==> config.mk <==
export PLATFORM = asap7
export DESIGN_NAME = match_ctrl_flat
export DESIGN_NICKNAME = d
export VERILOG_FILES = /design/src/rtl/match_ctrl_pkg.sv /design/src/rtl/match_ctrl_if.sv /design/src/rtl/key_edge.sv /design/src/rtl/match_ctrl.sv /design/src/flat_wrapper.sv
export SDC_FILE = /design/constraint.sdc
export NUM_CORES = 1
export LEC_CHECK = 0
export ABC_CLOCK_PERIOD_IN_PS = 460
export BUFFER_PORTS_ARGS = -buffer_cell BUFx4_ASAP7_75t_R
export CORE_UTILIZATION = 50
export CORNER = WC
export DETAILED_ROUTE_END_ITERATION = 16
export PLACE_DENSITY = 0.74
export SYNTH_ARGS = -nofsm -noshare
export SYNTH_HDL_FRONTEND = slang
export SYNTH_HIERARCHICAL = 1
export SYNTH_MINIMUM_KEEP_SIZE = 0
export SYNTH_SLANG_ARGS = --single-unit
==> constraint.sdc <==
# times in ps, capacitances in fF
create_clock -name CLOCK_50 -period 460 [get_ports CLOCK_50]
set_input_delay 69 -clock CLOCK_50 [delete_from_list [all_inputs] [get_ports CLOCK_50]]
set_output_delay 69 -clock CLOCK_50 [all_outputs]
set_load 2 [all_outputs]
==> src/rtl/match_ctrl_pkg.sv <==
// Shared definitions for the pong match controller: state encodings,
// winner codes, score width and the saturating score helper.
package match_ctrl_pkg;

  localparam int SCORE_W = 4;
  localparam int CNT_W   = 4;

  typedef logic [SCORE_W-1:0] score_t;
  typedef logic [CNT_W-1:0]   tick_cnt_t;

  typedef enum logic [2:0] {
    ST_IDLE  = 3'd0,
    ST_SERVE = 3'd1,
    ST_PLAY  = 3'd2,
    ST_POINT = 3'd3,
    ST_OVER  = 3'd4
  } state_t;

  localparam logic [1:0] WINNER_NONE = 2'b00;
  localparam logic [1:0] WINNER_P1   = 2'b01;
  localparam logic [1:0] WINNER_P2   = 2'b10;

  // Scores stop at the match limit instead of wrapping.
  function automatic score_t score_inc(input score_t s, input score_t limit);
    score_inc = (s < limit) ? s + score_t'(1) : s;
  endfunction

  function automatic logic [1:0] winner_code(input score_t s1, input score_t s2,
                                             input score_t limit);
    if (s1 == limit)
      winner_code = WINNER_P1;
    else if (s2 == limit)
      winner_code = WINNER_P2;
    else
      winner_code = WINNER_NONE;
  endfunction

endpackage

==> src/rtl/match_ctrl_if.sv <==
// Game-side signal bundle of the match controller; the slave modport is
// the controller, the master modport is whatever feeds it.
interface match_ctrl_if;
  import match_ctrl_pkg::*;

  logic       tick;
  logic       start_n;
  logic       dir_rand;
  logic       miss_l;
  logic       miss_r;
  logic       run;
  logic       serve;
  logic       serve_dir;
  score_t     score1;
  score_t     score2;
  logic [1:0] winner;
  logic [2:0] state;

  modport master (
    output tick, start_n, dir_rand, miss_l, miss_r,
    input  run, serve, serve_dir, score1, score2, winner, state
  );

  modport slave (
    input  tick, start_n, dir_rand, miss_l, miss_r,
    output run, serve, serve_dir, score1, score2, winner, state
  );

endinterface

==> src/rtl/key_edge.sv <==
// Two-flop synchronizer plus falling-edge detector for an active-low key.
// A press only counts after a released level has been seen since reset.
module key_edge (
  input  logic clk,
  input  logic rst_n,
  input  logic key_n,
  output logic fall
);

  logic       meta_reg;
  logic       sync_reg;
  logic       prev_reg;
  logic [1:0] fill_reg;
  logic       armed_reg;

  // fill_reg tracks when sync_reg holds a real post-reset sample; the
  // forced-high reset values must not be mistaken for a release.
  always_ff @(posedge clk) begin
    if (!rst_n) begin
      meta_reg  <= 1'b1;
      sync_reg  <= 1'b1;
      prev_reg  <= 1'b1;
      fill_reg  <= 2'b00;
      armed_reg <= 1'b0;
    end else begin
      meta_reg  <= key_n;
      sync_reg  <= meta_reg;
      prev_reg  <= sync_reg;
      fill_reg  <= {fill_reg[0], 1'b1};
      armed_reg <= armed_reg | (fill_reg[1] & sync_reg);
    end
  end

  assign fall = armed_reg & prev_reg & ~sync_reg;

endmodule

==> src/rtl/match_ctrl.sv <==
// Pong match sequencer: IDLE -> SERVE -> PLAY -> POINT -> (SERVE | OVER),
// keeping score and choosing the serve direction.
module match_ctrl
  import match_ctrl_pkg::*;
#(
  parameter int WIN_POINTS  = 9,
  parameter int POINT_HOLD  = 2,
  parameter int SERVE_DELAY = 1
) (
  input  logic         CLOCK_50,
  input  logic         rst_n,
  match_ctrl_if.slave  bus
);

  localparam score_t    WIN_SCORE  = score_t'(WIN_POINTS);
  localparam tick_cnt_t SERVE_LAST = tick_cnt_t'(SERVE_DELAY - 1);
  localparam tick_cnt_t POINT_LAST = tick_cnt_t'(POINT_HOLD - 1);

  logic       start_evt;

  state_t     state_reg;
  tick_cnt_t  tick_cnt_reg;
  logic       run_reg;
  logic       serve_reg;
  logic       serve_dir_reg;
  score_t     score1_reg;
  score_t     score2_reg;
  logic [1:0] winner_reg;

  key_edge u_start_key (
    .clk   (CLOCK_50),
    .rst_n (rst_n),
    .key_n (bus.start_n),
    .fall  (start_evt)
  );

  always_ff @(posedge CLOCK_50) begin
    if (!rst_n) begin
      state_reg     <= ST_IDLE;
      tick_cnt_reg  <= '0;
      run_reg       <= 1'b0;
      serve_reg     <= 1'b0;
      serve_dir_reg <= 1'b0;
      score1_reg    <= '0;
      score2_reg    <= '0;
      winner_reg    <= WINNER_NONE;
    end else begin
      serve_reg <= 1'b0;
      case (state_reg)
        ST_IDLE, ST_OVER: begin
          if (start_evt) begin
            state_reg     <= ST_SERVE;
            tick_cnt_reg  <= '0;
            score1_reg    <= '0;
            score2_reg    <= '0;
            winner_reg    <= WINNER_NONE;
            serve_dir_reg <= bus.dir_rand;
            run_reg       <= 1'b0;
          end
        end

        // Misses are deliberately not looked at here, including on the
        // release cycle itself.
        ST_SERVE: begin
          if (bus.tick) begin
            if (tick_cnt_reg == SERVE_LAST) begin
              state_reg    <= ST_PLAY;
              tick_cnt_reg <= '0;
              serve_reg    <= 1'b1;
              run_reg      <= 1'b1;
            end else begin
              tick_cnt_reg <= tick_cnt_reg + tick_cnt_t'(1);
            end
          end
        end

        // The loser of a point receives the next serve; a double miss is a let.
        ST_PLAY: begin
          if (bus.miss_l || bus.miss_r) begin
            state_reg    <= ST_POINT;
            tick_cnt_reg <= '0;
            run_reg      <= 1'b0;
            if (bus.miss_l && bus.miss_r) begin
              serve_dir_reg <= bus.dir_rand;
            end else if (bus.miss_r) begin
              score1_reg    <= score_inc(score1_reg, WIN_SCORE);
              serve_dir_reg <= 1'b1;
            end else begin
              score2_reg    <= score_inc(score2_reg, WIN_SCORE);
              serve_dir_reg <= 1'b0;
            end
          end
        end

        ST_POINT: begin
          if (bus.tick) begin
            if (tick_cnt_reg == POINT_LAST) begin
              tick_cnt_reg <= '0;
              if (score1_reg == WIN_SCORE || score2_reg == WIN_SCORE) begin
                state_reg  <= ST_OVER;
                winner_reg <= winner_code(score1_reg, score2_reg, WIN_SCORE);
              end else begin
                state_reg <= ST_SERVE;
              end
            end else begin
              tick_cnt_reg <= tick_cnt_reg + tick_cnt_t'(1);
            end
          end
        end

        default: begin
          state_reg    <= ST_IDLE;
          tick_cnt_reg <= '0;
          run_reg      <= 1'b0;
        end
      endcase
    end
  end

  assign bus.run       = run_reg;
  assign bus.serve     = serve_reg;
  assign bus.serve_dir = serve_dir_reg;
  assign bus.score1    = score1_reg;
  assign bus.score2    = score2_reg;
  assign bus.winner    = winner_reg;
  assign bus.state     = state_reg;

endmodule

==> src/flat_wrapper.sv <==
// flat-port wrapper written by rule: the top's interface ports become plain ports
module match_ctrl_flat import match_ctrl_pkg::*;
#(
  parameter int WIN_POINTS  = 9,
  parameter int POINT_HOLD  = 2,
  parameter int SERVE_DELAY = 1
)
  (CLOCK_50, rst_n, bus_tick, bus_start_n, bus_dir_rand, bus_miss_l, bus_miss_r, bus_run, bus_serve, bus_serve_dir, bus_score1, bus_score2, bus_winner, bus_state);
  match_ctrl_if bus_i ();
  input  logic CLOCK_50;
  input  logic rst_n;
  input wire logic [$bits(bus_i.tick)-1:0] bus_tick;
  input wire logic [$bits(bus_i.start_n)-1:0] bus_start_n;
  input wire logic [$bits(bus_i.dir_rand)-1:0] bus_dir_rand;
  input wire logic [$bits(bus_i.miss_l)-1:0] bus_miss_l;
  input wire logic [$bits(bus_i.miss_r)-1:0] bus_miss_r;
  output wire logic [$bits(bus_i.run)-1:0] bus_run;
  output wire logic [$bits(bus_i.serve)-1:0] bus_serve;
  output wire logic [$bits(bus_i.serve_dir)-1:0] bus_serve_dir;
  output wire logic [$bits(bus_i.score1)-1:0] bus_score1;
  output wire logic [$bits(bus_i.score2)-1:0] bus_score2;
  output wire logic [$bits(bus_i.winner)-1:0] bus_winner;
  output wire logic [$bits(bus_i.state)-1:0] bus_state;
  assign bus_i.tick = bus_tick;
  assign bus_i.start_n = bus_start_n;
  assign bus_i.dir_rand = bus_dir_rand;
  assign bus_i.miss_l = bus_miss_l;
  assign bus_i.miss_r = bus_miss_r;
  assign bus_run = bus_i.run;
  assign bus_serve = bus_i.serve;
  assign bus_serve_dir = bus_i.serve_dir;
  assign bus_score1 = bus_i.score1;
  assign bus_score2 = bus_i.score2;
  assign bus_winner = bus_i.winner;
  assign bus_state = bus_i.state;
  match_ctrl #(.WIN_POINTS(WIN_POINTS), .POINT_HOLD(POINT_HOLD), .SERVE_DELAY(SERVE_DELAY)) u_core (.CLOCK_50(CLOCK_50), .rst_n(rst_n), .bus(bus_i));
endmodule
### Word level (Yosys, flattened, before mapping)

Index checks and enable logic that the tools add are counted.

| word-level totals | value |
|---|---|
| register bits | 26 |
| bits in latches | 0 |
| memory bits (writable) | 0 |
| ROM bits | 0 |
| input port bits | 7 |
| output and inout bits | 16 |
| memories kept | 0 |

| cells by class | value |
|---|---|
| add/sub/neg operators | 3 |
| $mul | 0 |
| divide/modulo/power cells | 0 |
| order comparisons | 2 |
| equal/unequal tests | 19 |
| shift-type cells | 0 |
| multiplexer cells | 44 |
| bitwise operators | 6 |
| reductions and logical operators | 16 |

Operators by type and width:

| operator | number |
|---|---|
| $mux 4 | 14 |
| $mux 3 | 7 |
| $reduce_and 6->1 | 3 |
| $pmux 4 s2 | 2 |
| $pmux 4 s4 | 1 |
| $ne 2x1->1 const B | 7 |
| $add 4x1->4 const B | 3 |
| $mux 2 | 6 |
| $pmux 3 s4 | 1 |
| $mux 1 | 10 |
| $ne 2x2->1 const B | 5 |
| $reduce_and 5->1 | 2 |
| $eq 4x4->1 const B | 2 |
| $lt 4x4->1 const B | 2 |
| $eq 3x2->1 const B | 2 |
| $reduce_and 3->1 | 2 |
| $eq 4x1->1 const B | 1 |
| $logic_not 4->1 | 1 |
| $pmux 1 s4 | 1 |
| $pmux 2 s2 | 1 |
| $reduce_and 4->1 | 1 |
| $reduce_bool 2->1 | 2 |
| $and 1x1->1 | 3 |
| $eq 3x1->1 const B | 1 |
| other kinds (8) | 10 |

### Logic depth before layout (Yosys ltp)

Gate-level depths: netlist of run 1.

| logic depth | value |
|---|---|
| depth in word-level cells | 7 |
| depth in mapped cells | 9 |

### Hierarchy

Netlist of run 1, hierarchy kept.

By module, submodules not included:

| module | instances | cells each | area each (um^2) | seq. area each (um^2) |
|---|---|---|---|---|
| match_ctrl | 1 | 158 | 18.619 | 5.832 |
| key_edge | 1 | 17 | 2.566 | 1.750 |

### Worst setup path before layout of run 1

Ideal clock, no wire load.

| timing | value |
|---|---|
| path type | reg2reg |
| start | reg u_core.u_start_key.sync_reg |
| end | reg u_core.state_reg[1] (netlist: u_core/bus.state[1]) |
| library setup time | 7.9 ps |
| arrival time | 414.8 ps |
| required time | 452.1 ps |
| path slack | 37.3 ps |
| cell stages (with the launch flop) | 9 |
| buffers on the path | 2 |
| cell sequence | DFFHQNx1 > AND3x2 > INVx1 > AO32x1 > OR2x2 > BUFx6f > OR4x1 > OA211x2 > BUFx6f |

| on the way | value |
|---|---|
| cells in the longest elaborated chain, start to end | 4 |

RTL lines:

| what | line | source |
|---|---|---|
| start, declared | key_edge.sv:11 | `logic sync_reg;` |
| start signal, assigned | key_edge.sv:27 | `sync_reg <= meta_reg;` |
| $not 1->1 | key_edge.sv:34 | `assign fall = armed_reg & prev_reg & ~sync_reg;` |
| $and 1x1->1 | key_edge.sv:34 |  |
| net u_core.start_evt | match_ctrl.sv:19 | `logic start_evt;` |
| $ne 2x1->1 (no source line) | -- |  |
| $reduce_and 6->1 (no source line) | -- |  |
| end signal, assigned | match_ctrl.sv:39 | `state_reg <= ST_IDLE;` |
| end signal, assigned | match_ctrl.sv:52 | `state_reg <= ST_SERVE;` |
| end signal, assigned | match_ctrl.sv:67 | `state_reg <= ST_PLAY;` |
| end, declared | match_ctrl.sv:21 | `state_t state_reg;` |

The timed path passes the listed nets, and every way through them passes these cells.
A chain may end at the register's enable or synchronous reset.

### Worst setup path after layout of run 1

| timing | value |
|---|---|
| start | reg u_core.u_start_key.sync_reg |
| end | reg u_core.tick_cnt_reg[3] |

| on the way | value |
|---|---|
| cells in the longest elaborated chain, start to end | 4 |

RTL lines:

| what | line | source |
|---|---|---|
| $not 1->1 | key_edge.sv:34 |  |
| $and 1x1->1 | key_edge.sv:34 |  |
| net u_core.start_evt | match_ctrl.sv:19 |  |
| $ne 2x1->1 (no source line) | -- |  |
| $reduce_and 4->1 (no source line) | -- |  |
| end signal, assigned | match_ctrl.sv:72 | `tick_cnt_reg <= tick_cnt_reg + tick_cnt_t'(1);` |
| end signal, assigned | match_ctrl.sv:106 | `tick_cnt_reg <= tick_cnt_reg + tick_cnt_t'(1);` |
| end, declared | match_ctrl.sv:22 | `tick_cnt_t tick_cnt_reg;` |

The timed path passes the listed nets, and every way through them passes these cells.

==> out/results.ini, run 1 <==
[critical_path]
startpoint_type = flip-flop
criticalPathCategory = flip-flop to flip-flop
crit_path_end_kind = flip-flop
rr_startpoint = u_core/u_start_key/sync_reg
cp.required_ps = 517
r2r-end = u_core/tick_cnt_reg[3]
reg2reg_slack_ps = 23
reg2reg_depth = 6
worstPathArrival_ps = 494
crit_fanout = 4

[clock_network]
clkSlewWorstSetupHoldPaths_ps = 70
cts_resized = 0
cts-root-buf = BUFx2
cts_setup_buffers = 0
cts_tree = built
cts.sinks = 26
insertion_delay_ps = 77
clockBufferDepth = 2
cts_hold_buf = 0
cts_buffers = 3
htreeDepth = 1

[sta]
relSlewSlack = 0.592
setup_viol = 0
finalClockSkew_ps = 7.53
period_share = 0.950
hold_viol = 0
drv_slew = 0
setup_tns_ps = 0
min_period_ps = 437
rsz0062_at_grt = no
worstMarginPinSlew_ps = 130
fmax_mhz = 2290

[synthesis]
yosysTopAreaCellShare = 0.358
syn-cell-area_um2 = 21.2
synthArstFlopShare = 0
avgSynthCellArea_um2 = 0.121
yosysWarnings = 34
synth-seq-cells = 26
ys_seq_area_frac = 0.358
syn_nets = 182
synthFlopType = DFFHQNx1
synth.largest_area_cell = DFFHQNx1
synth_cells = 175
synth.distinct_cells = 32
synthTopCellsByArea = DFFHQNx1 (36%), AND4x1 (5.3%), INVx1 (5.2%)

[die]
num_io_pins = 23
die_y_um = 8.51
start_util = 0.526
die_w_um = 8.51
fp.dieArea_um2 = 72.4
core_area_um2 = 40.2
placementRows = 23

[route]
m3_length_um = 187
detail_route.wl_per_cell_um = 1.65
vias_per_cell = 6.64
drtIter0Drc = 25
ant_nets = 0
routed_wl_um = 390
drc = 0
wl_m2_um = 150
vias = 1573
route.m4.wl_um = 39
first_pass_iters = 2

[finish]
stdcell_count = 237
area_growth_pct = 13.6
drive_gt1_frac = 0.325
final_common_cell = DFFHQNx1
register_area_um2 = 7.58
multi_input_area_um2 = 11.2
most-common-layout-cells = DFFHQNx1 (26), INVx1 (25), BUFx4 (22), AO21x1 (12)
layout.nets = 199
stdcell_area_um2 = 24.1
fillers = 220
num_antenna_cells = 0

[place]
place_inst = 233
hpwl_um = 310
io_buffers = 22
globalplace.congestion = 0.484
placedInstanceArea_um2 = 23.8

[global_route]
grt_pass1_vias = 1508
grt_pass1_wl_um = 650
grt_max_degree = 27
globalRouteTotalUtil = 0.0716
grt_overflow = 0

[worst_hold_path]
hold_path.startpoint = bus_start_n
hold_path_class = input port to flip-flop
worstHoldPathCells = 3
whs_endpoint = u_core/u_start_key/meta_reg

[pwr]
p_per_area_nw_per_um2 = 6230
p_leak_nw = 332
ir_drop_mv = 1.82

[status]
status = finished, final reports clean

[job]
drv_cap = 0

cells by family (layout without fill, tap and decap cells):
family | Yosys count | count (layout) | synth area share
buf+inv | 40 | 56 | 0.114
simple gates | 64 | 64 | 0.288
xor+xnor | 2 | 2 | 0.0151
compound gates | 43 | 43 | 0.224
flops | 26 | 26 | 0.358
Yosys cell counts, types with 3 or more instances:
| cell | instances |
|---|---|
| NOR2x1 | 4 |
| OA211x2 | 3 |
| AND2x2 | 8 |
| OR4x1 | 3 |
| OA21x2 | 10 |
| NAND2x1 | 10 |
| AO21x1 | 12 |
| BUFx2 | 7 |
| AND4x1 | 11 |
| AO32x1 | 4 |
| INVx2 | 3 |
| DFFHQNx1 | 26 |
| OR3x1 | 6 |
| OR2x2 | 3 |
| AND5x1 | 3 |
| BUFx6f | 3 |
| INVx1 | 25 |
| OAI21x1 | 5 |
| AOI21x1 | 4 |
| AND3x1 | 11 |
power by group:
group / total, mW / internal (mW) / switching, mW
combinational: 0.0624 / 0.0303 / 0.0318
sequential: 0.0652 / 0.0609 / 0.00422
clock: 0.0224 / 0.00612 / 0.0163
final cells by class:
class	count	area share
Multi-Input combinational cell	109	0.465
Clock buffer	3	0.00909
Clock inverter	1	0.00303
Tap cell	46	0.0558
Sequential cell	26	0.315
Timing Repair Buffer	24	0.0994
Inverter	28	0.0527
critical path, stage by stage, from the launching register on:
cell      delay, ps
DFFHQNx1        107
AND3x2           55
INVx1            21
AO32x1           54
OR5x2            91
XOR2x2           55
AND3x1           35
stage by stage:
step / utilization / hold WS (ps) / setup WS [ps] / power (mW)
3_3_place_gp: 0.591 / 67.8 / 40.0 / 0.129
6_report: 0.598 / 15.9 / 22.9 / 0.150
4_1_cts: 0.598 / 13.0 / 19.5 / 0.150
5_1_grt: 0.598 / 9.71 / 9.75 / 0.155
2_1_floorplan: - / 53.0 / 37.3 / 0.122
3_5_place_dp: 0.591 / 68.3 / 32.9 / 0.130
metal layers:
metal,track usage,vias to the layer above,share of wire
M4,0.0286,13,0.10
M1,-,636,-
M5,0.0156,0,0.033
M7,0,-,0
M6,0,0,0
M2,0.154,828,0.38
M3,0.149,96,0.48
worst max-delay path by stage:
stage | from | end
4_1_cts | u_core/u_start_key/sync_reg | u_core/tick_cnt_reg[3]
6_report | u_core/u_start_key/sync_reg | u_core/tick_cnt_reg[3]
3_5_place_dp | u_core/u_start_key/sync_reg | u_core/tick_cnt_reg[3]
5_1_grt | u_core/u_start_key/sync_reg | u_core/tick_cnt_reg[3]
2_1_floorplan | u_core/u_start_key/sync_reg | u_core/bus.state[1]
3_3_place_gp | u_core/u_start_key/sync_reg | u_core/tick_cnt_reg[3]
No activity file was read; power rests on OpenSTA's default activity.
==> run 2: changes to the inputs <==
--- a/config.mk
+++ b/config.mk
@@ -10,7 +10,7 @@
 export CORE_UTILIZATION = 50
 export CORNER = WC
 export DETAILED_ROUTE_END_ITERATION = 16
-export PLACE_DENSITY = 0.74
+export PLACE_DENSITY = 0.72
 export SYNTH_ARGS = -nofsm -noshare
 export SYNTH_HDL_FRONTEND = slang
 export SYNTH_HIERARCHICAL = 1
==> run 2 against run 1 <==
Against the previous run: sequential share of layout area unchanged; clock power about the same; largest cell class unchanged; first-iteration DRC count unchanged; wire length decreased by 2.8%; maximum frequency decreased by 0.87%; total power about the same; die area unchanged; final cell count unchanged; combinational power about the same; critical path depth unchanged.
==> out/results.ini, run 2 (same netlist as run 1, synthesis figures left out) <==
[critical_path]
crit_path_end_kind = flip-flop
reg2reg_slack_ps = 19
path_buf_inv = 1
crit_fanout = 4
cp.required_ps = 516
cpMaxStageDelayCell = DFFHQNx1
cp_cell_sequence = AND3x2, INVx1, AO32x1, OR5x2, XOR2x2, AND3x1
slowest_delay_ps = 107
worst_path_dominant_cell_family = simple AND/OR/NAND/NOR gates
criticalPathCategory = flip-flop to flip-flop
worstPathArrival_ps = 497
startpoint_type = flip-flop

[clock_network]
cts_buffers = 3
cts_setup_buffers = 0
cts-root-buf = BUFx2
cts.sinks = 26
cts_resized = 0
clkSlewWorstSetupHoldPaths_ps = 73
htreeDepth = 1
cts_hold_buf = 0
clockBufferDepth = 2
insertion_delay_ps = 78
cts_tree = built

[route]
detail_route.wl_per_cell_um = 1.60
drc = 0
first_pass_iters = 2
vias = 1558
routed_wl_um = 379
ant_nets = 0
vias_per_cell = 6.57
drtIter0Drc = 25

[sta]
fmax_mhz = 2270
setup_tns_ps = 0
finalClockSkew_ps = 8.99
setup_viol = 0
min_period_ps = 441
worstMarginPinSlew_ps = 132
drv_slew = 0
hold_viol = 0
period_share = 0.959
rsz0062_at_grt = no
setup_slack_ps = 19.1
relSlewSlack = 0.588

[die]
num_io_pins = 23
start_util = 0.526
die_w_um = 8.51
fp.dieArea_um2 = 72.4
die_y_um = 8.51
core_area_um2 = 40.2
placementRows = 23

[place]
hpwl_um = 296
dp_slack_ps = 31.7
io_buffers = 22
globalplace.congestion = 0.501
placedInstanceArea_um2 = 23.8

[job]
drv_cap = 0

[global_route]
grt_max_degree = 27
grt_pass1_vias = 1490
grt_overflow = 0
globalRouteTotalUtil = 0.0694
grt_pass1_wl_um = 634

[worst_hold_path]
hold_path_class = input port to flip-flop

[finish]
fillers = 220
fin_util = 0.598
most-common-layout-cells = DFFHQNx1 (26), INVx1 (25), BUFx4 (22), AO21x1 (12)
stdcell_area_um2 = 24.1
final_common_cell = DFFHQNx1
drive_gt1_frac = 0.325
area_growth_pct = 13.6
layout.nets = 199
num_antenna_cells = 0

[pwr]
p_per_area_nw_per_um2 = 6230
ir_drop_mv = 2.49
total_power_uw = 150
p_leak_nw = 332

[status]
status = finished, final reports clean

-- run 2: cell counts in the layout (fill, tap and decap cells not counted) --
Identical to the previous run, type by type.
-- run 2: path summary, 6_finish.rpt --
kind,depth (start not counted),from,to
max,6,u_core/u_start_key/sync_reg,u_core/tick_cnt_reg[3]
min,3,bus_start_n,u_core/u_start_key/meta_reg
min reg2reg,1,u_core/u_start_key/meta_reg,u_core/u_start_key/sync_reg
max reg2reg,6,u_core/u_start_key/sync_reg,u_core/tick_cnt_reg[3]
-- run 2: routing by layer --
layer / part of all wire / global-route usage / routed length (um) / vias to the layer above
M5: 0.024 / 0.0119 / 9 / 0
M4: 0.11 / 0.0274 / 41 / 12
M1: - / - / - / 636
M2: 0.40 / 0.161 / 150 / 821
M3: 0.47 / 0.137 / 178 / 89
M6: 0 / 0 / 0 / 0
M7: 0 / 0 / 0 / -
-- run 2: cell type report --
class                   count  area (um^2)  area share
clock buffers               3        0.219     0.00909
repair buffers             24         2.39      0.0994
inverters                  28         1.27      0.0527
multi-input cells         109         11.2       0.465
clock inverters             1       0.0729     0.00303
flip-flops and latches     26         7.58       0.315
well taps                  46         1.34      0.0558
-- run 2: stage by stage --
stage / std cells / hold slack, ps
after detailed placement: 233 / 68.8
after CTS: 237 / 14.2
final: 237 / 13.7
after global routing: 237 / 10.1
after floorplan: 175 / 53.0
after global placement: 233 / 67.9
-- run 2: worst register-to-register path: stages, from the launching register on --
cell,delay [ps]
DFFHQNx1,107
AND3x2,55
INVx1,20
AO32x1,55
OR5x2,92
XOR2x2,55
AND3x1,36
-- run 2: where the power goes --
group / switching (mW) / leakage (nW) / total, mW / internal (mW)
registers: 0.00429 / 69.8 / 0.0652 / 0.0609
logic: 0.0316 / 258 / 0.0622 / 0.0303
clock network: 0.0164 / 3.89 / 0.0225 / 0.00612
total: 0.0522 / 332 / 0.150 / 0.0974
==> run 3: changes to the inputs <==
--- a/config.mk
+++ b/config.mk
@@ -7,10 +7,10 @@
 export LEC_CHECK = 0
 export ABC_CLOCK_PERIOD_IN_PS = 460
 export BUFFER_PORTS_ARGS = -buffer_cell BUFx4_ASAP7_75t_R
-export CORE_UTILIZATION = 50
+export CORE_UTILIZATION = 57
 export CORNER = WC
 export DETAILED_ROUTE_END_ITERATION = 16
-export PLACE_DENSITY = 0.72
+export PLACE_DENSITY = 0.81
 export SYNTH_ARGS = -nofsm -noshare
 export SYNTH_HDL_FRONTEND = slang
 export SYNTH_HIERARCHICAL = 1
==> run 3 against run 2 <==
Against the previous run: critical path depth unchanged; highest routed layer unchanged; via count increased by 4.9%; sequential share of layout area about the same; clock power about the same; sequential power increased by 0.6%; setup slack improved by 2.0 ps; combinational power increased by 0.8%; critical endpoint unchanged; critical path type unchanged; die area decreased by 9.5%; sequential cell count unchanged; cell area about the same; maximum frequency increased by 0.45%.
==> out/results.ini, run 3 (same netlist as run 1, synthesis figures left out) <==
[finish]
fin_util = 0.670
area_growth_pct = 13.6
stdcell_count = 236
layout.nets = 200
drive_gt1_frac = 0.328
num_antenna_cells = 0
stdcell_area_um2 = 24.1
final_common_cell = DFFHQNx1
most-common-layout-cells = DFFHQNx1 (26), INVx1 (25), BUFx4 (22), AO21x1 (12)

[die]
core_area_um2 = 35.9
placementRows = 22
fp.dieArea_um2 = 65.5
die_y_um = 8.10
num_io_pins = 23
start_util = 0.590
die_w_um = 8.10

[global_route]
globalRouteTotalUtil = 0.0723
grt_pass1_vias = 1489
grt_max_degree = 27
grt_overflow = 0
grt_pass1_wl_um = 630

[pwr]
pwr-share-comb = 0.416
p_leak_nw = 333
power_frac_clock = 0.149
switching_share = 0.352
pwr-share-seq = 0.435
cellInternalPower_uw = 97.4
p_per_area_nw_per_um2 = 6260
power.switching_uw = 53.1
ir_drop_mv = 1.92

[sta]
period_share = 0.954
worstMarginPinSlew_ps = 107
setup_tns_ps = 0
drv_slew = 0
rsz0062_at_grt = no
hold_viol = 0
setup_viol = 0
relSlewSlack = 0.667
fmax_mhz = 2280
finalClockSkew_ps = 7.77
min_period_ps = 439

[route]
vias_per_cell = 6.93
wl_m2_um = 143
drtIter0Drc = 63
detail_route.wl_per_cell_um = 1.66
m3_length_um = 202
route.m4.wl_um = 33
drc = 0
vias = 1635
first_pass_iters = 2
ant_nets = 0
routed_wl_um = 391

[place]
hpwl_um = 301
placedInstanceArea_um2 = 23.8
globalplace.congestion = 0.499
place_inst = 232
io_buffers = 22

[critical_path]
startpoint_type = flip-flop
crit_fanout = 4
slowest_delay_ps = 107
worstPathArrival_ps = 496
reg2reg_slack_ps = 21
crit_path_end_kind = flip-flop
cp.required_ps = 517
cpMaxStageDelayCell = DFFHQNx1
cp_cell_sequence = AND3x2, INVx1, AO32x1, OR5x2, XOR2x2, AND3x1
criticalPathCategory = flip-flop to flip-flop

[clock_network]
cts_buffers = 3
cts_resized = 0
cts_tree = built
clkSlewWorstSetupHoldPaths_ps = 71
insertion_delay_ps = 76
clockBufferDepth = 2
cts_hold_buf = 0
cts.sinks = 26
htreeDepth = 1
cts_setup_buffers = 0
cts-root-buf = BUFx2

[job]
drv_cap = 0

[worst_hold_path]
hold_path_class = input port to flip-flop

[status]
status = finished, final reports clean

==> run 3: changes by cell type in the layout (fill, tap and decap cells not counted), sizes merged <==
cell / delta
BUF: +1
==> run 3: power groups by stage <==
stage          logic, mW  clock network (mW)  registers, mW
2_1_floorplan     0.0556                   0         0.0665
3_3_place_gp      0.0612                   0         0.0675
3_5_place_dp      0.0618                   0         0.0676
4_1_cts           0.0624              0.0224         0.0655
5_1_grt           0.0649              0.0239         0.0659
6_report          0.0627              0.0225         0.0656
==> run 3: cell type report <==
class | count | area, um^2
timing repair buffer | 25 | 2.46
clock buffer | 3 | 0.219
clock inverter | 1 | 0.0729
tap | 44 | 1.28
sequential | 26 | 7.58
fill | 195 | 11.9
inverter | 28 | 1.27
multi-input combinational | 109 | 11.2
==> run 3: worst max-delay path, delay by kind of cell (launching register included) <==
kind / cells / cell delay, ps
flops: 1 / 107
simple gates: 3 / 183
xor+xnor: 1 / 55
compound gates: 1 / 53
buf+inv: 1 / 21
==> run 3: final timing paths <==
check,startpoint,to,depth (start not counted)
max,u_core/u_start_key/sync_reg,u_core/tick_cnt_reg[3],6
min,bus_start_n,u_core/u_start_key/meta_reg,3
min reg2reg,u_core/u_start_key/meta_reg,u_core/u_start_key/sync_reg,1
max reg2reg,u_core/u_start_key/sync_reg,u_core/tick_cnt_reg[3],6
==> run 3: metal layers <==
layer,share of wire,global-route usage,vias to the layer above
M7,0,0,-
M6,0,0,0
M5,0.028,0.0223,0
M4,0.084,0.0194,16
M3,0.52,0.158,106
M2,0.37,0.151,875
M1,-,-,638
==> run 3: metrics by stage <==
step	hold slack [ps]	setup WS [ps]	power (mW)
floorplan	53.0	37.3	0.122
global placement	69.3	39.6	0.129
detailed placement	68.4	34.0	0.129
CTS	16.4	20.9	0.150
global route	10.1	9.93	0.155
finish	16.3	21.1	0.151
